Note: the PDK is modified. The flow below ran on ASAP7 with modified .lib files, in which the cells' delays, pin capacitances and power were randomly rescaled. The results are therefore not those of the original ASAP7. The other PDK files (.lef, .gds, wire RC) are unchanged.

File: src/rtl/midi_msg_ctrl.sv
// ---------------------------------------------------------------------------
// midi_msg_ctrl
//
// Turns the byte stream from the MIDI serial receiver into complete Note On /
// Note Off events. It tracks status bytes and running status, and filters on
// a listen channel. It assembles the two data bytes of a note message and
// offers the result on a valid/ready event port. A held-note register feeds
// the board LEDs.
//
// Optional feature macro: MIDI_RUNNING_STATUS_EN
//   defined   : channel status bytes are kept as running status, so data bytes
//               arriving in IDLE start a new message of the same type.
//   undefined : running status is never stored and data bytes in IDLE are
//               dropped, so every message needs its own status byte.
//
// Parameters:
//   CNT_W          timeout counter width
//   TIMEOUT_CYCLES idle cycles allowed between bytes of one message
//
// Ports:
//   clk          system clock
//   rst_n        synchronous active-low reset
//   rx_data      received byte, qualified by rx_valid
//   rx_valid     one-cycle strobe per received byte
//   channel      listen channel, sampled when a status byte arrives
//   evt_ready    consumer accepts the pending event
//   evt_valid    event pending
//   evt_note_on  1 = Note On, 0 = Note Off (velocity 0 Note On reads as Off)
//   evt_note     note number
//   evt_vel      velocity
//   note_held    a note is currently sounding
//   active_note  note number of the last Note On
//   err_overflow sticky flag: a completed event was dropped
// ---------------------------------------------------------------------------
module midi_msg_ctrl #(
  parameter int unsigned       CNT_W          = 16,
  parameter logic [CNT_W-1:0]  TIMEOUT_CYCLES = 16'd25000
) (
  input  logic       clk,
  input  logic       rst_n,
  input  logic [7:0] rx_data,
  input  logic       rx_valid,
  input  logic [3:0] channel,
  input  logic       evt_ready,
  output logic       evt_valid,
  output logic       evt_note_on,
  output logic [6:0] evt_note,
  output logic [6:0] evt_vel,
  output logic       note_held,
  output logic [6:0] active_note,
  output logic       err_overflow
);

  typedef enum logic [1:0] {
    ST_IDLE    = 2'd0,
    ST_WAIT_D1 = 2'd1,
    ST_WAIT_D2 = 2'd2,
    ST_SKIP    = 2'd3
  } state_t;

  localparam logic [CNT_W-1:0] CNT_ONE_C  = {{(CNT_W-1){1'b0}}, 1'b1};
  localparam logic [CNT_W-1:0] CNT_ZERO_C = {CNT_W{1'b0}};
  // Last counter value before a partial message is abandoned.
  localparam logic [CNT_W-1:0] TO_LAST_C  = TIMEOUT_CYCLES - CNT_ONE_C;

  // Number of data bytes carried by a channel message of the given type.
  function automatic logic [1:0] data_len(input logic [3:0] kind);
    logic [1:0] len;
    if ((kind == 4'hC) || (kind == 4'hD)) begin
      len = 2'd1;
    end else begin
      len = 2'd2;
    end
    return len;
  endfunction

  // True for a Note On / Note Off status addressed to the listen channel.
  function automatic logic note_for_ch(input logic [7:0] status,
                                       input logic [3:0] ch);
    return (status[7:5] == 3'b100) && (status[3:0] == ch);
  endfunction

  // ---------------------------------------------------------------------
  // Registered parser state
  // ---------------------------------------------------------------------
  state_t           state_r, state_s;
  logic [CNT_W-1:0] cnt_r, cnt_s;
  logic [1:0]       skip_r, skip_s;
  logic             rs_valid_r, rs_valid_s;  // running status present
  logic [3:0]       rs_kind_r, rs_kind_s;    // running status message type
  logic             rs_match_r, rs_match_s;  // running status is our note msg
  logic             msg_on_r, msg_on_s;      // current message is type 0x9
  logic [6:0]       note_r, note_s;          // latched first data byte

  // Completion of a listened-to note message this cycle
  logic             cmpl_s;
  logic             cmpl_on_s;
  logic [6:0]       cmpl_note_s;
  logic [6:0]       cmpl_vel_s;

  // Byte classification
  logic             is_rt_s, is_sys_s, is_stat_s, is_data_s;
  logic             stat_match_s;

  // Classify the incoming byte.
  always_comb begin
    is_rt_s      = rx_valid && (rx_data[7:3] == 5'b11111);
    is_sys_s     = rx_valid && (rx_data[7:3] == 5'b11110);
    is_stat_s    = rx_valid && rx_data[7] && (rx_data[7:4] != 4'hF);
    is_data_s    = rx_valid && !rx_data[7];
    stat_match_s = note_for_ch(rx_data, channel);
  end

  // Next-state logic: status handling, data assembly, skipping and timeout.
  always_comb begin
    state_s     = state_r;
    cnt_s       = cnt_r;
    skip_s      = skip_r;
    rs_valid_s  = rs_valid_r;
    rs_kind_s   = rs_kind_r;
    rs_match_s  = rs_match_r;
    msg_on_s    = msg_on_r;
    note_s      = note_r;
    cmpl_s      = 1'b0;
    cmpl_note_s = note_r;
    cmpl_vel_s  = rx_data[6:0];
    cmpl_on_s   = msg_on_r && (rx_data[6:0] != 7'd0);

    if (is_stat_s) begin
      // A status byte always restarts parsing; any partial message is lost.
      cnt_s      = CNT_ZERO_C;
      rs_kind_s  = rx_data[7:4];
      rs_match_s = stat_match_s;
      msg_on_s   = (rx_data[7:4] == 4'h9);
`ifdef MIDI_RUNNING_STATUS_EN
      rs_valid_s = 1'b1;
`else
      rs_valid_s = 1'b0;
`endif
      if (stat_match_s) begin
        state_s = ST_WAIT_D1;
        skip_s  = 2'd0;
      end else begin
        state_s = ST_SKIP;
        skip_s  = data_len(rx_data[7:4]);
      end
    end else if (is_sys_s) begin
      cnt_s      = CNT_ZERO_C;
      rs_valid_s = 1'b0;
      state_s    = ST_IDLE;
      skip_s     = 2'd0;
    end else if (is_data_s) begin
      cnt_s = CNT_ZERO_C;
      case (state_r)
        ST_IDLE: begin
          // Running status: this byte is the first data byte of a new message.
          if (rs_valid_r) begin
            if (rs_match_r) begin
              note_s  = rx_data[6:0];
              state_s = ST_WAIT_D2;
            end else if (data_len(rs_kind_r) == 2'd1) begin
              state_s = ST_IDLE;
            end else begin
              state_s = ST_SKIP;
              skip_s  = 2'd1;
            end
          end else begin
            state_s = ST_IDLE;
          end
        end
        ST_WAIT_D1: begin
          note_s  = rx_data[6:0];
          state_s = ST_WAIT_D2;
        end
        ST_WAIT_D2: begin
          cmpl_s  = 1'b1;
          state_s = ST_IDLE;
        end
        ST_SKIP: begin
          if (skip_r <= 2'd1) begin
            skip_s  = 2'd0;
            state_s = ST_IDLE;
          end else begin
            skip_s  = skip_r - 2'd1;
          end
        end
        default: begin
          state_s = ST_IDLE;
        end
      endcase
    end else if ((state_r != ST_IDLE) && !is_rt_s) begin
      // No byte this cycle while a message is open: run the timeout.
      if (cnt_r >= TO_LAST_C) begin
        cnt_s   = CNT_ZERO_C;
        state_s = ST_IDLE;
        skip_s  = 2'd0;
      end else begin
        cnt_s   = cnt_r + CNT_ONE_C;
      end
    end else begin
      // Realtime byte or IDLE with nothing received: hold everything.
      cnt_s = cnt_r;
    end
  end

  // Parser state registers.
  always_ff @(posedge clk) begin
    if (!rst_n) begin
      state_r    <= ST_IDLE;
      cnt_r      <= CNT_ZERO_C;
      skip_r     <= 2'd0;
      rs_valid_r <= 1'b0;
      rs_kind_r  <= 4'd0;
      rs_match_r <= 1'b0;
      msg_on_r   <= 1'b0;
      note_r     <= 7'd0;
    end else begin
      state_r    <= state_s;
      cnt_r      <= cnt_s;
      skip_r     <= skip_s;
      rs_valid_r <= rs_valid_s;
      rs_kind_r  <= rs_kind_s;
      rs_match_r <= rs_match_s;
      msg_on_r   <= msg_on_s;
      note_r     <= note_s;
    end
  end

  // Event port, overflow flag and held-note register.
  always_ff @(posedge clk) begin
    if (!rst_n) begin
      evt_valid    <= 1'b0;
      evt_note_on  <= 1'b0;
      evt_note     <= 7'd0;
      evt_vel      <= 7'd0;
      note_held    <= 1'b0;
      active_note  <= 7'd0;
      err_overflow <= 1'b0;
    end else begin
      if (cmpl_s) begin
        // A new event may replace one that is being accepted this cycle.
        if (!evt_valid || evt_ready) begin
          evt_valid   <= 1'b1;
          evt_note_on <= cmpl_on_s;
          evt_note    <= cmpl_note_s;
          evt_vel     <= cmpl_vel_s;
        end else begin
          err_overflow <= 1'b1;
        end
        // The held note tracks every completed message, delivered or not.
        if (cmpl_on_s) begin
          active_note <= cmpl_note_s;
          note_held   <= 1'b1;
        end else if (cmpl_note_s == active_note) begin
          note_held   <= 1'b0;
        end else begin
          note_held   <= note_held;
        end
      end else if (evt_ready) begin
        evt_valid <= 1'b0;
      end else begin
        evt_valid <= evt_valid;
      end
    end
  end

endmodule

File: config.mk
export PLATFORM = asap7
export DESIGN_NAME = midi_msg_ctrl
export DESIGN_NICKNAME = d
export VERILOG_FILES = /design/src/rtl/midi_msg_ctrl.sv
export SDC_FILE = /design/constraint.sdc
export NUM_CORES = 1
export LEC_CHECK = 0
export BUFFER_PORTS_ARGS = -buffer_cell BUFx2_ASAP7_75t_R
export CAP_MARGIN = 10
export CORE_MARGIN = 2
export CORE_UTILIZATION = 40
export CORNER = WC
export CTS_CLUSTER_DIAMETER = 40
export DETAILED_ROUTE_END_ITERATION = 10
export PLACE_DENSITY = 0.7
export SLEW_MARGIN = 20
export SYNTH_ARGS = -nofsm -noshare
export SYNTH_HDL_FRONTEND = slang
export SYNTH_SLANG_ARGS = --single-unit
export WC_NLDM_LIB_FILES = /design/modified/asap7sc7p5t_AO_RVT_SS_nldm_211120.lib /design/modified/asap7sc7p5t_INVBUF_RVT_SS_nldm_220122.lib /design/modified/asap7sc7p5t_OA_RVT_SS_nldm_211120.lib /design/modified/asap7sc7p5t_SIMPLE_RVT_SS_nldm_211120.lib /design/modified/asap7sc7p5t_SEQ_RVT_SS_nldm_220123.lib
File: constraint.sdc
# times in ps, capacitances in fF
create_clock -name clk -period 820 [get_ports clk]
set_input_delay 82 -clock clk [delete_from_list [all_inputs] [get_ports clk]]
set_output_delay 82 -clock clk [all_outputs]
set_load 5 [all_outputs]
File: asap7_excerpts/config.mk
# Some lines of asap7/config.mk
# The design's config.mk overrides what is set with ?=.
export DONT_USE_CELLS          = *x1p*_ASAP7* *xp*_ASAP7*
export DONT_USE_CELLS          += SDF* ICG*
export PLACE_DENSITY ?= 0.60
export MIN_ROUTING_LAYER       ?= M2
export MIN_CLK_ROUTING_LAYER   ?= M4
export MAX_ROUTING_LAYER       ?= M7
File: asap7_excerpts/tech.lef
# Some lines of asap7/lef/asap7_tech_1x_201209.lef
LAYER M2
  TYPE ROUTING ;
  DIRECTION HORIZONTAL ;
  WIDTH 0.018 ;
  PITCH 0.045 0.036 ;
END M2
LAYER M3
  TYPE ROUTING ;
  DIRECTION VERTICAL ;
  PITCH 0.036 ;
  WIDTH 0.018 ;
END M3
LAYER M4
  TYPE ROUTING ;
  DIRECTION HORIZONTAL ;
  PITCH 0.048 ;
  WIDTH 0.024 ;
END M4
LAYER M5
  TYPE ROUTING ;
  DIRECTION VERTICAL ;
  PITCH 0.048 ;
  WIDTH 0.024 ;
END M5
LAYER M6
  TYPE ROUTING ;
  DIRECTION HORIZONTAL ;
  PITCH 0.064 ;
  WIDTH 0.032 ;
END M6
LAYER M7
  TYPE ROUTING ;
  DIRECTION VERTICAL ;
  PITCH 0.064 ;
  WIDTH 0.032 ;
  TYPE ROUTING ;
  DIRECTION VERTICAL ;
END M7
# Some lines of asap7/lef/asap7sc7p5t_28_R_1x_220121a.lef
SITE asap7sc7p5t
  CLASS CORE ;
  SIZE 0.054 BY 0.270 ;
END asap7sc7p5t
File: asap7_excerpts/setRC.tcl
# Some lines of asap7/setRC.tcl
# Resistance in kohm and capacitance in fF, per um of wire. Final timing uses extracted values instead.
set_layer_rc -layer M2 -resistance 4.62311E-02 -capacitance 1.84542E-01
set_layer_rc -layer M3 -resistance 3.63251E-02 -capacitance 1.53955E-01
set_layer_rc -layer M4 -resistance 2.03083E-02 -capacitance 1.89434E-01
set_layer_rc -layer M5 -resistance 1.93005E-02 -capacitance 1.71593E-01
set_layer_rc -layer M6 -resistance 1.18619E-02 -capacitance 1.76146E-01
set_layer_rc -layer M7 -resistance 1.25311E-02 -capacitance 1.47030E-01
set_wire_rc -signal -resistance 3.23151E-02 -capacitance 1.73323E-01
set_wire_rc -clock -resistance 5.13971E-02 -capacitance 1.44549E-01
File: asap7_excerpts/modified/cells.lib
/* modified .lib (not the original values) */
/* An excerpt, not the whole library; the values are the modified ones that the flow read. Cells:
   for some kinds of gate, the type with the most total area after synthesis of the first run. Some
   cells of the worst setup path after synthesis of the first run are included. Some of that path's
   arcs have their delay table, with only the index points near the path's slews and loads. Where
   several tables fit an arc's edges, the slowest sets its delay; tables that set no delay on this
   path are left out. Further tables are examples, with their first few index points only. All files
   have the units and conditions of the first. Everything else is left out. */
/* /design/modified/asap7sc7p5t_AO_RVT_SS_nldm_211120.lib (modified) */
library (asap7sc7p5t_AO_RVT_SS_nldm_211120) {
  delay_model : table_lookup;
  capacitive_load_unit (1,ff);
  leakage_power_unit : "1pW";
  time_unit : "1ps";
  voltage_unit : "1V";
  nom_voltage : 0.63;
  lu_table_template (delay_template_7x7_x1) {
    variable_1 : input_net_transition;
    variable_2 : total_output_net_capacitance;
  }
  cell (AO21x1_ASAP7_75t_R) {
    area : 0.08748;
    leakage_power () {
      value : 3494.3;
    }
    pin (Y) {
      direction : output;
      function : "(A1 * A2) + (B)";
      max_capacitance : 46.08;
      timing () {
        related_pin : "A1";
        timing_sense : positive_unate;
        timing_type : combinational;
        cell_rise (delay_template_7x7_x1) {
          index_1 ("5, 10");
          index_2 ("0.72, 1.44, 2.88");
          values ( \
            "30.4177, 36.8904, 48.8156", \
            "31.9743, 38.4508, 50.3743" \
          );
        }
      }
    }
    pin (A1) {
      direction : input;
      capacitance : 0.380734;
      rise_capacitance : 0.380734;
      fall_capacitance : 0.375224;
    }
    pin (A2) {
      direction : input;
      capacitance : 0.390906;
      rise_capacitance : 0.39073;
      fall_capacitance : 0.390906;
    }
    pin (B) {
      direction : input;
      capacitance : 0.391564;
      rise_capacitance : 0.388752;
      fall_capacitance : 0.391564;
    }
  }
}
/* /design/modified/asap7sc7p5t_INVBUF_RVT_SS_nldm_220122.lib (modified) */
library (asap7sc7p5t_INVBUF_RVT_SS_nldm_211120) {
  lu_table_template (delay_template_7x7_x1) {
    variable_1 : input_net_transition;
    variable_2 : total_output_net_capacitance;
  }
  power_lut_template (power_template_7x7_x1) {
    variable_1 : input_transition_time;
    variable_2 : total_output_net_capacitance;
  }
  cell (BUFx2_ASAP7_75t_R) {
    area : 0.0729;
    leakage_power () {
      value : 4677.03;
    }
    pin (Y) {
      direction : output;
      function : "A";
      max_capacitance : 92.16;
      internal_power () {
        related_pin : "A";
        rise_power (power_template_7x7_x1) {
          index_1 ("5, 10, 20");
          index_2 ("1.44, 2.88");
          values ( \
            "0.0958538, 0.10022", \
            "0.0945287, 0.0987483", \
            "0.0916132, 0.0951888" \
          );
        }
      }
    }
    pin (A) {
      direction : input;
      capacitance : 0.531825;
      rise_capacitance : 0.531825;
      fall_capacitance : 0.531694;
    }
  }
  cell (BUFx6f_ASAP7_75t_R) {
    area : 0.1458;
    pin (Y) {
      direction : output;
      function : "A";
      max_capacitance : 184.32;
      timing () {
        related_pin : "A";
        timing_sense : positive_unate;
        timing_type : combinational;
        cell_fall (delay_template_7x7_x1) {
          index_1 ("40, 80, 160");
          index_2 ("2.88, 5.76");
          values ( \
            "54.247, 59.4262", \
            "69.6475, 75.2161", \
            "89.9633, 96.116" \
          );
        }
      }
    }
    pin (A) {
      direction : input;
      capacitance : 1.1752;
      rise_capacitance : 1.1752;
      fall_capacitance : 1.17392;
    }
  }
  cell (INVx1_ASAP7_75t_R) {
    area : 0.04374;
    leakage_power () {
      value : 1322.39;
    }
    pin (Y) {
      direction : output;
      function : "!A";
      max_capacitance : 46.08;
      timing () {
        related_pin : "A";
        timing_sense : negative_unate;
        timing_type : combinational;
        cell_rise (delay_template_7x7_x1) {
          index_1 ("5, 10");
          index_2 ("0.72, 1.44");
          values ( \
            "14.8047, 21.7887", \
            "17.4412, 24.4734" \
          );
        }
      }
    }
    pin (A) {
      direction : input;
      capacitance : 0.491951;
      rise_capacitance : 0.491951;
      fall_capacitance : 0.491395;
    }
  }
}
/* /design/modified/asap7sc7p5t_OA_RVT_SS_nldm_211120.lib (modified) */
library (asap7sc7p5t_OA_RVT_SS_nldm_211120) {
  lu_table_template (delay_template_7x7_x1) {
    variable_1 : input_net_transition;
    variable_2 : total_output_net_capacitance;
  }
  power_lut_template (power_template_7x7_x1) {
    variable_1 : input_transition_time;
    variable_2 : total_output_net_capacitance;
  }
  cell (OA211x2_ASAP7_75t_R) {
    area : 0.11664;
    leakage_power () {
      value : 2738.56;
    }
    pin (Y) {
      direction : output;
      function : "(A1 * B * C) + (A2 * B * C)";
      max_capacitance : 92.16;
      timing () {
        related_pin : "A1";
        timing_sense : positive_unate;
        timing_type : combinational;
        cell_fall (delay_template_7x7_x1) {
          index_1 ("40, 80");
          index_2 ("1.44, 2.88, 5.76");
          values ( \
            "106.377, 117.788, 135.933", \
            "123.356, 134.877, 153.117" \
          );
        }
      }
      internal_power () {
        related_pin : "C";
        when : "(!A1 * A2 * B)";
        rise_power (power_template_7x7_x1) {
          index_1 ("5, 10, 20");
          index_2 ("1.44, 2.88, 5.76");
          values ( \
            "0.0749861, 0.0769512, 0.0797451", \
            "0.0746335, 0.0766043, 0.0794243", \
            "0.0740126, 0.07614, 0.0789204" \
          );
        }
      }
    }
    pin (A1) {
      direction : input;
      capacitance : 0.330338;
      rise_capacitance : 0.328539;
      fall_capacitance : 0.330338;
    }
    pin (A2) {
      direction : input;
      capacitance : 0.351424;
      rise_capacitance : 0.351424;
      fall_capacitance : 0.351096;
    }
    pin (B) {
      direction : input;
      capacitance : 0.266408;
      rise_capacitance : 0.266408;
      fall_capacitance : 0.262753;
    }
    pin (C) {
      direction : input;
      capacitance : 0.273864;
      rise_capacitance : 0.273864;
      fall_capacitance : 0.268836;
    }
  }
  cell (OA21x2_ASAP7_75t_R) {
    area : 0.10206;
    pin (Y) {
      direction : output;
      function : "(A1 * B) + (A2 * B)";
      max_capacitance : 92.16;
      timing () {
        related_pin : "A2";
        timing_sense : positive_unate;
        timing_type : combinational;
        cell_fall (delay_template_7x7_x1) {
          index_1 ("20, 40, 80, 160");
          index_2 ("1.44, 2.88, 5.76");
          values ( \
            "75.2623, 85.1718, 101.409", \
            "86.86, 96.7198, 112.508", \
            "106.271, 116.501, 133.209", \
            "131.893, 142.754, 159.954" \
          );
        }
      }
      timing () {
        related_pin : "B";
        timing_sense : positive_unate;
        timing_type : combinational;
        when : "(A1 * !A2)";
        cell_fall (delay_template_7x7_x1) {
          index_1 ("20, 40, 80");
          index_2 ("1.44, 2.88");
          values ( \
            "56.8113, 65.2095", \
            "69.7852, 78.2631", \
            "88.8785, 97.8683" \
          );
        }
      }
    }
    pin (A1) {
      direction : input;
      capacitance : 0.374494;
      rise_capacitance : 0.371082;
      fall_capacitance : 0.374494;
    }
    pin (A2) {
      direction : input;
      capacitance : 0.396335;
      rise_capacitance : 0.396335;
      fall_capacitance : 0.395766;
    }
    pin (B) {
      direction : input;
      capacitance : 0.388074;
      rise_capacitance : 0.388074;
      fall_capacitance : 0.383649;
    }
  }
}
/* /design/modified/asap7sc7p5t_SIMPLE_RVT_SS_nldm_211120.lib (modified) */
library (asap7sc7p5t_SIMPLE_RVT_SS_nldm_211120) {
  lu_table_template (delay_template_7x7_x1) {
    variable_1 : input_net_transition;
    variable_2 : total_output_net_capacitance;
  }
  cell (AND2x2_ASAP7_75t_R) {
    area : 0.08748;
    leakage_power () {
      value : 4923.44;
    }
    pin (Y) {
      direction : output;
      function : "(A * B)";
      max_capacitance : 92.16;
      timing () {
        related_pin : "A";
        timing_sense : positive_unate;
        timing_type : combinational;
        cell_rise (delay_template_7x7_x1) {
          index_1 ("5, 10, 20");
          index_2 ("1.44, 2.88");
          values ( \
            "30.5981, 36.7334", \
            "32.14, 38.2723", \
            "34.9727, 41.0858" \
          );
        }
      }
    }
    pin (A) {
      direction : input;
      capacitance : 0.349047;
      rise_capacitance : 0.349047;
      fall_capacitance : 0.34098;
    }
    pin (B) {
      direction : input;
      capacitance : 0.382503;
      rise_capacitance : 0.382113;
      fall_capacitance : 0.382503;
    }
  }
  cell (NAND2x1_ASAP7_75t_R) {
    area : 0.08748;
    leakage_power () {
      value : 2253.98;
    }
    pin (Y) {
      direction : output;
      function : "(!A) + (!B)";
      max_capacitance : 46.08;
      timing () {
        related_pin : "A";
        timing_sense : negative_unate;
        timing_type : combinational;
        cell_rise (delay_template_7x7_x1) {
          index_1 ("5, 10");
          index_2 ("0.72, 1.44, 2.88");
          values ( \
            "21.1347, 27.8362, 40.9569", \
            "23.4562, 30.2152, 43.3903" \
          );
        }
      }
    }
    pin (A) {
      direction : input;
      capacitance : 0.887903;
      rise_capacitance : 0.887903;
      fall_capacitance : 0.856723;
    }
    pin (B) {
      direction : input;
      capacitance : 0.887466;
      rise_capacitance : 0.887378;
      fall_capacitance : 0.887466;
    }
  }
  cell (NOR2x1_ASAP7_75t_R) {
    area : 0.08748;
    leakage_power () {
      value : 2028.8;
    }
    pin (Y) {
      direction : output;
      function : "(!A * !B)";
      max_capacitance : 46.08;
      timing () {
        related_pin : "A";
        timing_sense : negative_unate;
        timing_type : combinational;
        cell_rise (delay_template_7x7_x1) {
          index_1 ("5, 10");
          index_2 ("0.72, 1.44, 2.88");
          values ( \
            "15.0603, 20.0824, 30.017", \
            "16.8229, 21.8823, 31.8577" \
          );
        }
      }
    }
    pin (A) {
      direction : input;
      capacitance : 0.761566;
      rise_capacitance : 0.739605;
      fall_capacitance : 0.761566;
    }
    pin (B) {
      direction : input;
      capacitance : 0.77408;
      rise_capacitance : 0.77408;
      fall_capacitance : 0.772684;
    }
  }
  cell (OR3x1_ASAP7_75t_R) {
    area : 0.08748;
    leakage_power () {
      value : 2559.71;
    }
    pin (Y) {
      direction : output;
      function : "(A) + (B) + (C)";
      max_capacitance : 46.08;
      timing () {
        related_pin : "A";
        timing_sense : positive_unate;
        timing_type : combinational;
        cell_rise (delay_template_7x7_x1) {
          index_1 ("5, 10, 20");
          index_2 ("0.72, 1.44, 2.88");
          values ( \
            "24.4485, 30.6422, 42.5106", \
            "26.6649, 32.8891, 44.8133", \
            "31.085, 37.2762, 49.0649" \
          );
        }
      }
    }
    pin (A) {
      direction : input;
      capacitance : 0.532704;
      rise_capacitance : 0.532704;
      fall_capacitance : 0.531986;
    }
    pin (B) {
      direction : input;
      capacitance : 0.495576;
      rise_capacitance : 0.48918;
      fall_capacitance : 0.495576;
    }
    pin (C) {
      direction : input;
      capacitance : 0.496081;
      rise_capacitance : 0.487415;
      fall_capacitance : 0.496081;
    }
  }
  cell (XOR2x2_ASAP7_75t_R) {
    area : 0.16038;
    leakage_power () {
      value : 6451.4;
    }
    pin (Y) {
      direction : output;
      function : "(A * !B) + (!A * B)";
      max_capacitance : 92.16;
      timing () {
        related_pin : "A";
        timing_sense : positive_unate;
        timing_type : combinational;
        when : "!B";
        cell_rise (delay_template_7x7_x1) {
          index_1 ("5, 10, 20");
          index_2 ("1.44, 2.88");
          values ( \
            "50.2147, 59.4961", \
            "52.4289, 61.6905", \
            "56.2431, 65.5044" \
          );
        }
      }
    }
    pin (A) {
      direction : input;
      capacitance : 0.652386;
      rise_capacitance : 0.6033;
      fall_capacitance : 0.652386;
    }
    pin (B) {
      direction : input;
      capacitance : 0.69389;
      rise_capacitance : 0.69389;
      fall_capacitance : 0.687727;
    }
  }
}
/* /design/modified/asap7sc7p5t_SEQ_RVT_SS_nldm_220123.lib (modified) */
library (asap7sc7p5t_SEQ_RVT_SS_nldm_220123) {
  lu_table_template (delay_template_7x7) {
    variable_1 : input_net_transition;
    variable_2 : total_output_net_capacitance;
  }
  power_lut_template (passive_power_template_7x1) {
    variable_1 : input_transition_time;
  }
  cell (DFFHQNx1_ASAP7_75t_R) {
    area : 0.2916;
    leakage_power () {
      value : 3746.41;
    }
    pin (QN) {
      direction : output;
      function : "IQN";
      max_capacitance : 46.08;
      timing () {
        related_pin : "CLK";
        timing_sense : non_unate;
        timing_type : rising_edge;
        cell_fall (delay_template_7x7) {
          index_1 ("5, 10");
          index_2 ("0.72, 1.44, 2.88");
          values ( \
            "82.0425, 91.9293, 107.492", \
            "84.1999, 94.0815, 109.66" \
          );
        }
      }
    }
    pin (CLK) {
      direction : input;
      capacitance : 0.482369;
      rise_capacitance : 0.482292;
      fall_capacitance : 0.482369;
      internal_power () {
        when : "(!D * !QN)";
        fall_power (passive_power_template_7x1) {
          index_1 ("5, 10");
          values ( \
            "0.406172, 0.404279" \
          );
        }
      }
    }
    pin (D) {
      direction : input;
      capacitance : 0.566704;
      rise_capacitance : 0.566704;
      fall_capacitance : 0.56015;
    }
    ff (IQN,IQNN) {
      clocked_on : "CLK";
      next_state : "!D";
    }
  }
}
(results with the modified .lib)
Use of the excerpt's cells after synthesis of the first run
- cells by type (cell ; count ; area of all instances (µm²)):
    DFFHQNx1 ; 52 ; 15.163
    BUFx2 ; 55 ; 4.010
    OA211x2 ; 34 ; 3.966
    INVx1 ; 44 ; 1.925
    NAND2x1 ; 19 ; 1.662
    XOR2x2 ; 10 ; 1.604
    AO21x1 ; 18 ; 1.575
    AND2x2 ; 16 ; 1.400
    OR3x1 ; 12 ; 1.050
    OA21x2 ; 7 ; 0.714
    BUFx6f ; 3 ; 0.437
    NOR2x1 ; 3 ; 0.262
    other types (14) ; 54 ; 6.226
    total ; 327 ; 39.993

Worst setup path after synthesis of the first run, arc by arc
OpenSTA, ideal clock, no wires.
- path type: flip-flop to flip-flop
- clock arrival at the launching flip-flop: 0.0 ps
- arcs (cell ; timing arc ; edges ; input slew (ps) ; fanout ; load (fF) ; cell delay (ps) ; output arrival (ps)):
    DFFHQNx1 ; CLK to QN ; rise to fall ; 0.0 ; 5 ; 2.70 ; 103.4 ; 103.4
    OA21x2 ; A2 to Y ; fall to fall ; 63.2 ; 1 ; 0.40 ; 90.8 ; 194.3
    OA21x2 ; A2 to Y ; fall to fall ; 26.5 ; 1 ; 0.38 ; 71.8 ; 266.0
    OA21x2 ; B to Y ; fall to fall ; 23.7 ; 6 ; 2.57 ; 65.9 ; 331.9
    OA211x2 ; A1 to Y ; fall to fall ; 44.1 ; 1 ; 1.17 ; 106.0 ; 437.9
    BUFx6f ; A to Y ; fall to fall ; 43.3 ; 6 ; 2.51 ; 54.8 ; 492.7
    OA211x2 ; C to Y ; fall to fall ; 19.2 ; 1 ; 1.17 ; 110.0 ; 602.7
    BUFx6f ; A to Y ; fall to fall ; 43.3 ; 1 ; 0.56 ; 51.3 ; 654.0
- arrival time: 654.0 ps
- required time: 808.8 ps
- setup slack: 154.7 ps

(results with the modified .lib)
==> impl_metrics.env, run 1 <==
export IMPL_hold_viol=0
export IMPL_drt_antenna_violating_nets=0
export IMPL_synth_fp_nets=343
export IMPL_cts_root_buf="BUFx2"
export IMPL_die_h_um=14.00
export IMPL_crit_slowest_cell="OA211x2"
export IMPL_synth_xor_area_share_pct=6.817
export IMPL_yosysTopAreaCellShare_pct=37.91
export IMPL_startpoint_type="flip-flop"
export IMPL_grt_pass1_wl_mm=1.102
export IMPL_path_common_cell="OA21x2"
export IMPL_cp_cell_sequence="OA21x2, OA21x2, OA21x2, OA211x2, OA211x2"
export IMPL_fin_crit_ps=676.9
export IMPL_io_buffers=40
export IMPL_fmax_mhz=1477
export IMPL_power_uw=91.75
export IMPL_drv_slew=0
export IMPL_grt_busiest_layer="M2"
export IMPL_maxCapViolations=0
export IMPL_synth_compound_area_share_pct=19.61
export IMPL_synth_most_common_cell="BUFx2"
export IMPL_status="complete, no violations"
export IMPL_antenna_cells=0
export IMPL_fp_dieW_um=14.00
export IMPL_avgRoutedWirePerCell_um=1.778
export IMPL_synth_comb_area_leader="compound AO/OA/AOI/OAI gates"
export IMPL_grt_max_degree=43
export IMPL_power_leakage_uw=0.9791
export IMPL_crit_type="reg2reg"
export IMPL_synth_area_um2=39.99
export IMPL_yosysSeqAreaShare_pct=37.91
export IMPL_routed_wl_um=697
export IMPL_cts_made_buffers=5
export IMPL_grt_m4_usage_pct=1.590
export IMPL_worstPathArrival_ps=839
export IMPL_dr_pass1_iters=4
export IMPL_ys_types=26
export IMPL_hold_path_class="in2reg"
export IMPL_critPathMaxFanout=15
export IMPL_ir_worst_vdd_mv=0.9330
export IMPL_synthAdderAreaFrac_pct=0
export IMPL_num_io_pins=41
export IMPL_yosysWarnings=1
export IMPL_routabilityCongestion=0.5441
export IMPL_grtUsagem2_pct=9.268
export IMPL_dp_hpwl_um=519
export IMPL_cp_top_family="compound AO/OA/AOI/OAI gates"
export IMPL_floorplan_die_area_um2=196.0
export IMPL_ys_ff_latch=52
export IMPL_worst_setup_path_end_kind="flip-flop"
export IMPL_std_cell_rows=36
export IMPL_path_clk_slew_ps=119
export IMPL_grtUsageTotal_pct=4.238
export IMPL_routed_via_density=6.429
export IMPL_finalSetupViolCount=0
export IMPL_syn_to_final_growth_pct=4.411
export IMPL_drive_above_1_share_pct=41.25
export IMPL_fin_util_pct=43.24
export IMPL_use_m3_pct=8.292
export IMPL_clk_path_buf_depth=2
export IMPL_synthArstFlopShare_pct=0
export IMPL_synth_common_cells="BUFx2, DFFHQNx1, INVx1"
export IMPL_relSlewSlack_pct=33.34
export IMPL_initial_core_util_pct=41.41
export IMPL_crit_buf_inv=0
export IMPL_period_share_pct=82.54
export IMPL_post_cts_setup_buffers=0
export IMPL_setup_tns_final_ps=0
export IMPL_yosysTopAreaCell="DFFHQNx1"
export IMPL_drtIter0Drc=70
export IMPL_ys_flop_type="DFFHQNx1"
export IMPL_cts_tree="done"
export IMPL_powerDensity_nw_per_um2=2197
export IMPL_final_setup_skew_ps=18.86
export IMPL_rsz0062_at_grt="false"
export IMPL_drc=0
export IMPL_tightest_slew_ps=213.3
export IMPL_overflow=0
export IMPL_vias=2520
export IMPL_clk_latency_ps=147
export IMPL_nets=335
export IMPL_yosys_top_cells_area="DFFHQNx1, BUFx2, OA211x2"
export IMPL_required_ps=982
export IMPL_cts_sinks=52
export IMPL_slowest_delay_ps=162
export IMPL_syn_inst=327
export IMPL_ctsResizeCount=0
export IMPL_syn_avg_cell_area_um2=0.1223
export IMPL_htreeDepth=2
export IMPL_synth_simple_gate_area_share_pct=19.50
export IMPL_core_area_um2=96.58
export IMPL_grt_pass1_vias=2321
power by group:
group          total [µW]  switching, µW  internal (µW)
registers            55.8          0.721           54.9
clock network        26.0           20.5           5.45
logic                9.96           5.09           4.07
total                91.8           26.3           64.5
path summary, 6_finish.rpt:
check | from | to | slack (ps) | cells after the start
setup / recovery | cnt_r[5] | cnt_r[6] | 143 | 5
hold reg to reg | cnt_r[2] | cnt_r[2] | 121 | 2
setup reg to reg | cnt_r[5] | cnt_r[6] | 143 | 5
hold / removal | rx_valid | skip_r[0] | 13 | 3
layer usage:
layer / vias up / wire length [µm] / share of wire (%)
M7: - / 0 / 0
M6: 0 / 0 / 0
M5: 0 / 31 / 4.4
M4: 35 / 49 / 7.0
M3: 129 / 338 / 48
M2: 1315 / 279 / 40
M1: 1041 / - / -
flip-flops by register name, summed over array words and instances, names as in the netlist:
name	cells
evt_note_on	1
err_overflow	1
cmpl_note_s	7
evt_vel	7
msg_on_r	1
cnt_r	15
note_held	1
active_note	7
evt_valid	1
evt_note	7
skip_r	2
state_r	2
worst reg2reg max path, delay by kind of cell (launching register included):
family | cells | stage delay [ps]
DFF | 1 | 145
AOI/OAI and AO/OA | 5 | 550
final cells by class:
type / count / area (µm²)
clock inverter: 3 / 0.4811
sequential: 52 / 15.16
inverter: 44 / 1.925
fill: 470 / 54.82
clock buffer: 5 / 0.3645
multi-input combinational: 172 / 18.37
timing repair buffer: 44 / 3.353
tap: 72 / 2.100
kinds of logic (layout without fill, tap and decap cells):
family	count (synthesis)	in the layout
buf+inv	103	96
simple gates	83	83
compound gates	72	72
flops	52	52
xor+xnor	17	17
metrics by stage:
stage / cells / hold WS, ps / worst slack [ps] / cell area [µm²]
2_1_floorplan: 327 / 136.6 / 154.7 / 39.99
3_3_place_gp: 380 / 121.4 / 151.4 / 40.47
3_5_place_dp: 380 / 121.2 / 145.9 / 40.47
4_1_cts: 389 / 5.516 / 139.4 / 41.39
5_1_grt: 392 / 3.525 / 120.2 / 41.76
6_report: 392 / 12.71 / 143.1 / 41.76
cell usage in the layout, fill, tap and decap left out, types with 4 or more instances in the layout:
cell type / synthesis / routed
DFFHQNx1: 52 / 52
BUFx2: 55 / 47
INVx1: 44 / 44
OA211x2: 34 / 34
NAND2x1: 19 / 19
AO21x1: 18 / 18
AND2x2: 16 / 16
OR3x1: 12 / 12
AND3x1: 10 / 10
XOR2x2: 10 / 10
OR4x1: 9 / 9
OAI21x1: 8 / 8
OA21x2: 7 / 7
XNOR2x2: 7 / 7
OR2x2: 4 / 4
AND4x1: 4 / 4
what timing repair did:
item,4_1_cts,5_1_grt
hold buffers,1,1
endpoints found under the hold margin,1,2
endpoints found under the setup margin,0,0
No activity file was read; power rests on OpenSTA's default activity.
==> inputs of run 2 (changes only) <==
==> constraint.sdc (replaced) <==
# times in ps, capacitances in fF
create_clock -name clk -period 696 [get_ports clk]
set_input_delay 69.6 -clock clk [delete_from_list [all_inputs] [get_ports clk]]
set_output_delay 69.6 -clock clk [all_outputs]
set_load 5 [all_outputs]
(results with the modified .lib)
==> run 2 against run 1 <==
Net effect: non-clock buffer count did not move; global-route usage barely moved; largest cell class unchanged; register-to-register slack got worse by 92 ps; first-iteration DRC count down 20%.
==> impl_metrics.env, run 2 (same netlist as run 1, synthesis figures left out) <==
export IMPL_regMostFlops="cnt_r"
export IMPL_crit_slowest_cell="DFFHQNx1"
export IMPL_setup_tns_final_ps=0
export IMPL_final_setup_skew_ps=17.41
export IMPL_grt_pass1_wl_mm=1.114
export IMPL_tightest_slew_ps=228.1
export IMPL_grtUsageTotal_pct=4.269
export IMPL_finalSetupViolCount=0
export IMPL_clk_path_buf_depth=2
export IMPL_initial_core_util_pct=41.41
export IMPL_io_buffers=40
export IMPL_num_fill_cells=479
export IMPL_routed_wl_um=700
export IMPL_dr_pass1_iters=4
export IMPL_p_comb_share_pct=10.7
export IMPL_core_area_um2=96.58
export IMPL_cp_cell_sequence="OA21x2, OA21x2, OA21x2, OA211x2, BUFx2, AND3x1"
export IMPL_ir_worst_vdd_mv=0.8896
export IMPL_intPower_uw=75.65
export IMPL_dp_hpwl_um=522.4
export IMPL_required_ps=811
export IMPL_fin_util_pct=43.07
export IMPL_num_io_pins=41
export IMPL_hold_viol=0
export IMPL_cts_made_buffers=5
export IMPL_status="complete, no violations"
export IMPL_multi_input_area_um2=18.37
export IMPL_overflow=0
export IMPL_cts_sinks=52
export IMPL_worst_setup_path_end_kind="flip-flop"
export IMPL_antenna_cells=0
export IMPL_post_place_ws_ps=79.79
export IMPL_hold_path_class="in2reg"
export IMPL_startpoint="cnt_r[4]"
export IMPL_critPathMaxFanout=14
export IMPL_maxCapViolations=0
export IMPL_post_cts_setup_buffers=0
export IMPL_path_clk_slew_ps=120
export IMPL_nets=335
export IMPL_fin_crit_ps=644.5
export IMPL_floorplan_die_area_um2=196.0
export IMPL_cts_tree="done"
export IMPL_crit_buf_inv=1
export IMPL_die_h_um=14.00
export IMPL_slowest_delay_ps=143
export IMPL_drive_above_1_share_pct=41.25
export IMPL_regArea_um2=15.16
export IMPL_relSlewSlack_pct=28.72
export IMPL_seqPwrFrac_pct=61.3
export IMPL_fmax_mhz=1552
export IMPL_rsz0062_at_grt="false"
export IMPL_grt_pass1_vias=2292
export IMPL_power_leakage_uw=0.9733
export IMPL_setup_ws_ps=51.53
export IMPL_p_clk_share_pct=28.0
export IMPL_ctsResizeCount=0
export IMPL_htreeDepth=2
export IMPL_grt_max_degree=43
export IMPL_rrSetupSlack_ps=52
export IMPL_cts_root_buf="BUFx2"
export IMPL_powerDensity_nw_per_um2=2575
export IMPL_std_cell_rows=36
export IMPL_avgRoutedWirePerCell_um=1.786
export IMPL_syn_to_final_growth_pct=4.010
export IMPL_startpoint_type="flip-flop"
export IMPL_routabilityCongestion=0.5488
export IMPL_holdBufCountCts=2
export IMPL_largest_reg_flops=15
export IMPL_power_switching_uw=30.47
export IMPL_clk_latency_ps=143
export IMPL_drv_slew=0
export IMPL_cp_top_family="compound AO/OA/AOI/OAI gates"
export IMPL_path_common_cell="OA21x2"
export IMPL_drtIter0Drc=56
export IMPL_mostFrequentLayoutCells="DFFHQNx1, BUFx2, INVx1"
export IMPL_routed_via_density=6.594
export IMPL_reg2reg_from="cnt_r[4]"
export IMPL_final_common_cell="DFFHQNx1"
export IMPL_drc=0
export IMPL_power_uw=107.1
export IMPL_hp_start="rx_data[3]"
export IMPL_drt_antenna_violating_nets=0
export IMPL_swShare_pct=28.45
export IMPL_worstPathArrival_ps=759
export IMPL_fp_dieW_um=14.00
export IMPL_crit_type="reg2reg"
export IMPL_vias=2585
export IMPL_period_share_pct=92.60
==> run 2: changes by cell type in the layout (fill, tap and decap cells not counted) <==
| cell | before | now |
|---|---|---|
| BUFx2 | 47 | 49 |
| BUFx6f | 2 | 0 |
| CKINVDCx5p33 | 0 | 1 |
| CKINVDCx6p67 | 1 | 0 |
| INVx3 | 1 | 0 |
| INVx4 | 0 | 1 |
==> run 2: power groups by stage <==
| stage | registers [µW] | logic [µW] | clock network [µW] |
|---|---|---|---|
| finish | 65.7 | 11.5 | 30.0 |
| floorplan | 67.5 | 9.81 | 0 |
| global placement | 67.6 | 11.2 | 0 |
| CTS | 65.8 | 11.5 | 30.9 |
| detailed placement | 67.6 | 11.3 | 0 |
| global route | 66.0 | 12.1 | 33.0 |
==> run 2: area by class of cell <==
type                            count  area share [%]
Clock inverter                      3           1.122
Tap cell                           72           5.047
Timing Repair Buffer               44           7.711
Sequential cell                    52           36.45
Inverter                           44           4.627
Multi-Input combinational cell    172           44.16
Clock buffer                        5          0.8763
==> run 2: worst register-to-register path, stage by stage, from the launching register on <==
cell and delay (ps):
DFFHQNx1 143, OA21x2 89, OA21x2 61, OA21x2 81, OA211x2 97, BUFx2 88
AND3x1 60
==> run 2: final timing paths <==
kind	to	cells after the start
setup / recovery	cnt_r[12]	6
hold / removal	evt_vel[3]	2
setup reg to reg	cnt_r[12]	6
hold reg to reg	cnt_r[2]	2
==> run 2: per-layer routing <==
metal	up-vias	GRT usage [%]	wire (µm)
M1	1041	-	-
M2	1380	9.574	277
M3	134	8.431	339
M4	30	1.388	54
M5	0	1.380	29
M6	0	0	0
M7	-	0	0
==> run 2: stage by stage <==
stage	hold WS, ps	cell area (µm²)	cells
2_1_floorplan	124.2	39.99	327
3_3_place_gp	119.7	40.62	382
3_5_place_dp	119.0	40.62	382
4_1_cts	17.16	41.60	392
5_1_grt	3.784	41.60	392
6_report	21.01	41.60	392
==> inputs of run 3 (changes only) <==
--- a/config.mk
+++ b/config.mk
@@ -5,6 +5,7 @@
 export SDC_FILE = /design/constraint.sdc
 export NUM_CORES = 1
 export LEC_CHECK = 0
+export ABC_AREA = 1
 export BUFFER_PORTS_ARGS = -buffer_cell BUFx2_ASAP7_75t_R
 export CAP_MARGIN = 10
 export CORE_MARGIN = 2
(results with the modified .lib)
==> run 3 against run 2 <==
Net effect: total power rose by 15%; first-iteration DRC count is 3.6% lower; combinational power increased by 25%; fmax rose by 16%; utilization is 1.9 points higher; register-to-register slack improved by 90 ps; sequential power grew 0.9%; routed wire length grew 2.9%; clock-buffer cell count up 1; largest cell class unchanged.
==> impl_metrics.env, run 3 <==
export IMPL_status="complete, no violations"
export IMPL_syn_avg_cell_area_um2=0.1206
export IMPL_synthArstFlopShare_pct=0
export IMPL_fp_dieW_um=14.40
export IMPL_hp_start="channel[2]"
export IMPL_drt_antenna_violating_nets=0
export IMPL_powerDensity_nw_per_um2=2654
export IMPL_dp_hpwl_um=568.9
export IMPL_cts_tree="done"
export IMPL_grt_pass1_vias=2511
export IMPL_tightest_slew_ps=162.4
export IMPL_endpoint="cnt_r[12]"
export IMPL_synth_most_common_cell="INVx1"
export IMPL_hold_path_class="in2reg"
export IMPL_nets=393
export IMPL_yosys_top_cells_area="DFFHQNx1, OA21x2, NOR2x1"
export IMPL_critPathMaxFanout=13
export IMPL_period_share_pct=79.66
export IMPL_cp_top_family="flip-flops"
export IMPL_worstPathArrival_ps=674
export IMPL_syn_inst=359
export IMPL_clk_latency_ps=150
export IMPL_wl_m3_um=341
export IMPL_power_leakage_uw=1.084
export IMPL_crit_cells=6
export IMPL_ys_types=29
export IMPL_placed_area_um2=44.12
export IMPL_largest_reg_flops=15
export IMPL_htreeDepth=2
export IMPL_routed_wl_um=720
export IMPL_yosysTopAreaCell="DFFHQNx1"
export IMPL_rrSetupSlack_ps=142
export IMPL_grtUsageTotal_pct=4.181
export IMPL_reg2reg_from="state_r[0]"
export IMPL_drc=0
export IMPL_syn_to_final_growth_pct=7.006
export IMPL_intPower_uw=85.64
export IMPL_io_buffers=40
export IMPL_cp_cell_sequence="AOI22x1, AND2x2, AOI21x1, INVx2, OR2x2, NOR2x1"
export IMPL_floorplan_die_area_um2=207.4
export IMPL_antenna_cells=0
export IMPL_startpoint_type="flip-flop"
export IMPL_p_comb_share_pct=11.7
export IMPL_hold_viol=0
export IMPL_vias=2672
export IMPL_crit_buf_inv=1
export IMPL_cts_made_buffers=5
export IMPL_synth_area_um2=43.29
export IMPL_dr_wl_m4_um=42
export IMPL_fin_crit_ps=554.5
export IMPL_p_clk_share_pct=34.3
export IMPL_wl_m2_um=310
export IMPL_holdWs_ps=14.69
export IMPL_yosysWarnings=1
export IMPL_final_setup_skew_ps=20.29
export IMPL_num_io_pins=41
export IMPL_finalSetupViolCount=0
export IMPL_yosysTopAreaCellShare_pct=35.03
export IMPL_fmax_mhz=1804
export IMPL_ys_flop_type="DFFHQNx1"
export IMPL_ys_ff_latch=52
export IMPL_rsz0062_at_grt="false"
export IMPL_seqPwrFrac_pct=53.9
export IMPL_worst_setup_path_end_kind="flip-flop"
export IMPL_clk_path_buf_depth=2
export IMPL_crit_type="reg2reg"
export IMPL_setup_tns_final_ps=0
export IMPL_swShare_pct=29.44
export IMPL_relSlewSlack_pct=49.25
export IMPL_final_common_cell="INVx1"
export IMPL_path_clk_slew_ps=135
export IMPL_mostFrequentLayoutCells="INVx1, BUFx2, DFFHQNx1"
export IMPL_drive_above_1_share_pct=41.53
export IMPL_maxCapViolations=0
export IMPL_routed_via_density=5.912
export IMPL_regMostFlops="cnt_r"
export IMPL_startpoint="state_r[0]"
export IMPL_ir_worst_vdd_mv=1.034
export IMPL_core_area_um2=103.0
export IMPL_grt_pass1_wl_mm=1.158
export IMPL_drv_slew=0
export IMPL_die_h_um=14.40
export IMPL_overflow=0
export IMPL_grt_max_degree=24
export IMPL_cts_root_buf="BUFx2"
export IMPL_power_switching_uw=36.19
export IMPL_dr_pass1_iters=4
export IMPL_drtIter0Drc=54
export IMPL_std_cell_rows=37
export IMPL_slowest_delay_ps=159
export IMPL_fin_util_pct=44.96
export IMPL_avgRoutedWirePerCell_um=1.593
export IMPL_routabilityCongestion=0.5359
export IMPL_required_ps=816
export IMPL_synth_common_cells="INVx1, DFFHQNx1, OA21x2"
export IMPL_cts_sinks=52
export IMPL_initial_core_util_pct=42.01
export IMPL_yosysSeqAreaShare_pct=35.03
export IMPL_synth_fp_nets=375
export IMPL_fin_area_um2=46.32
export IMPL_r2r_end="cnt_r[12]"
export IMPL_crit_slowest_cell="DFFHQNx1"
export IMPL_rr_worst_depth=6
[run 3: kinds of logic after synthesis]
logic type	count (synthesis)	share of synthesized area (%)
buffers and inverters	119	18.63
AND/OR/NAND/NOR	91	20.85
AO/OA/AOI/OAI	87	21.79
flip-flops	52	35.03
XOR/XNOR	10	3.705
[run 3: timing repair]
| action | in CTS | in global routing |
|---|---|---|
| setup buffers | 0 | 0 |
| gates resized for setup | 0 | 0 |
| hold buffers | 9 | 1 |
| endpoints found under the hold margin | 17 | 1 |
[run 3: how the worst min path moves through the flow]
| stage | to | slack (ps) | cells after the start |
|---|---|---|---|
| after floorplan | cnt_r[14] | 91 | 1 |
| after global placement | cnt_r[14] | 94 | 1 |
| after detailed placement | cnt_r[14] | 95 | 1 |
| after CTS | cmpl_note_s[5] | 6 | 3 |
| after global routing | err_overflow | 8 | 5 |
| final | state_r[1] | 15 | 6 |
[run 3: cell type report]
cell class / count / area (µm²)
clock buffer: 6 / 0.8019
tap: 74 / 2.158
inverter: 78 / 3.674
sequential: 52 / 15.16
multi-input combinational: 188 / 20.06
clock inverter: 2 / 0.6707
timing repair buffer: 52 / 3.791
fill: 499 / 56.72
[run 3: per-stage QoR]
stage | worst slack [ps] | std cells | power [µW]
4_1_cts | 145.2 | 451 | 123.3
3_5_place_dp | 138.9 | 434 | 81.81
3_3_place_gp | 149.8 | 434 | 81.67
6_report | 141.5 | 452 | 122.9
2_1_floorplan | 211.5 | 359 | 80.16
5_1_grt | 118.7 | 452 | 127.1
[run 3: tightest hold or removal path, stage by stage]
cell and delay, ps:
BUFx2 38, AOI22x1 19, AND2x2 32, AOI21x1 22
NOR2x1 19, AOI21x1 18
[run 3: layer usage]
layer,vias up,share of wire (%),global-route usage [%]
M6,0,0,0
M5,0,3.5,1.381
M4,31,5.8,1.032
M7,-,0,0
M1,1127,-,-
M3,122,47,8.157
M2,1392,43,9.719
[run 3: power groups by stage]
stage,clock network (µW),logic (µW),registers [µW]
floorplan,0,12.4,67.8
global placement,0,13.8,67.9
detailed placement,0,13.9,67.9
CTS,42.5,14.5,66.3
global route,45.1,15.3,66.6
finish,42.2,14.4,66.3
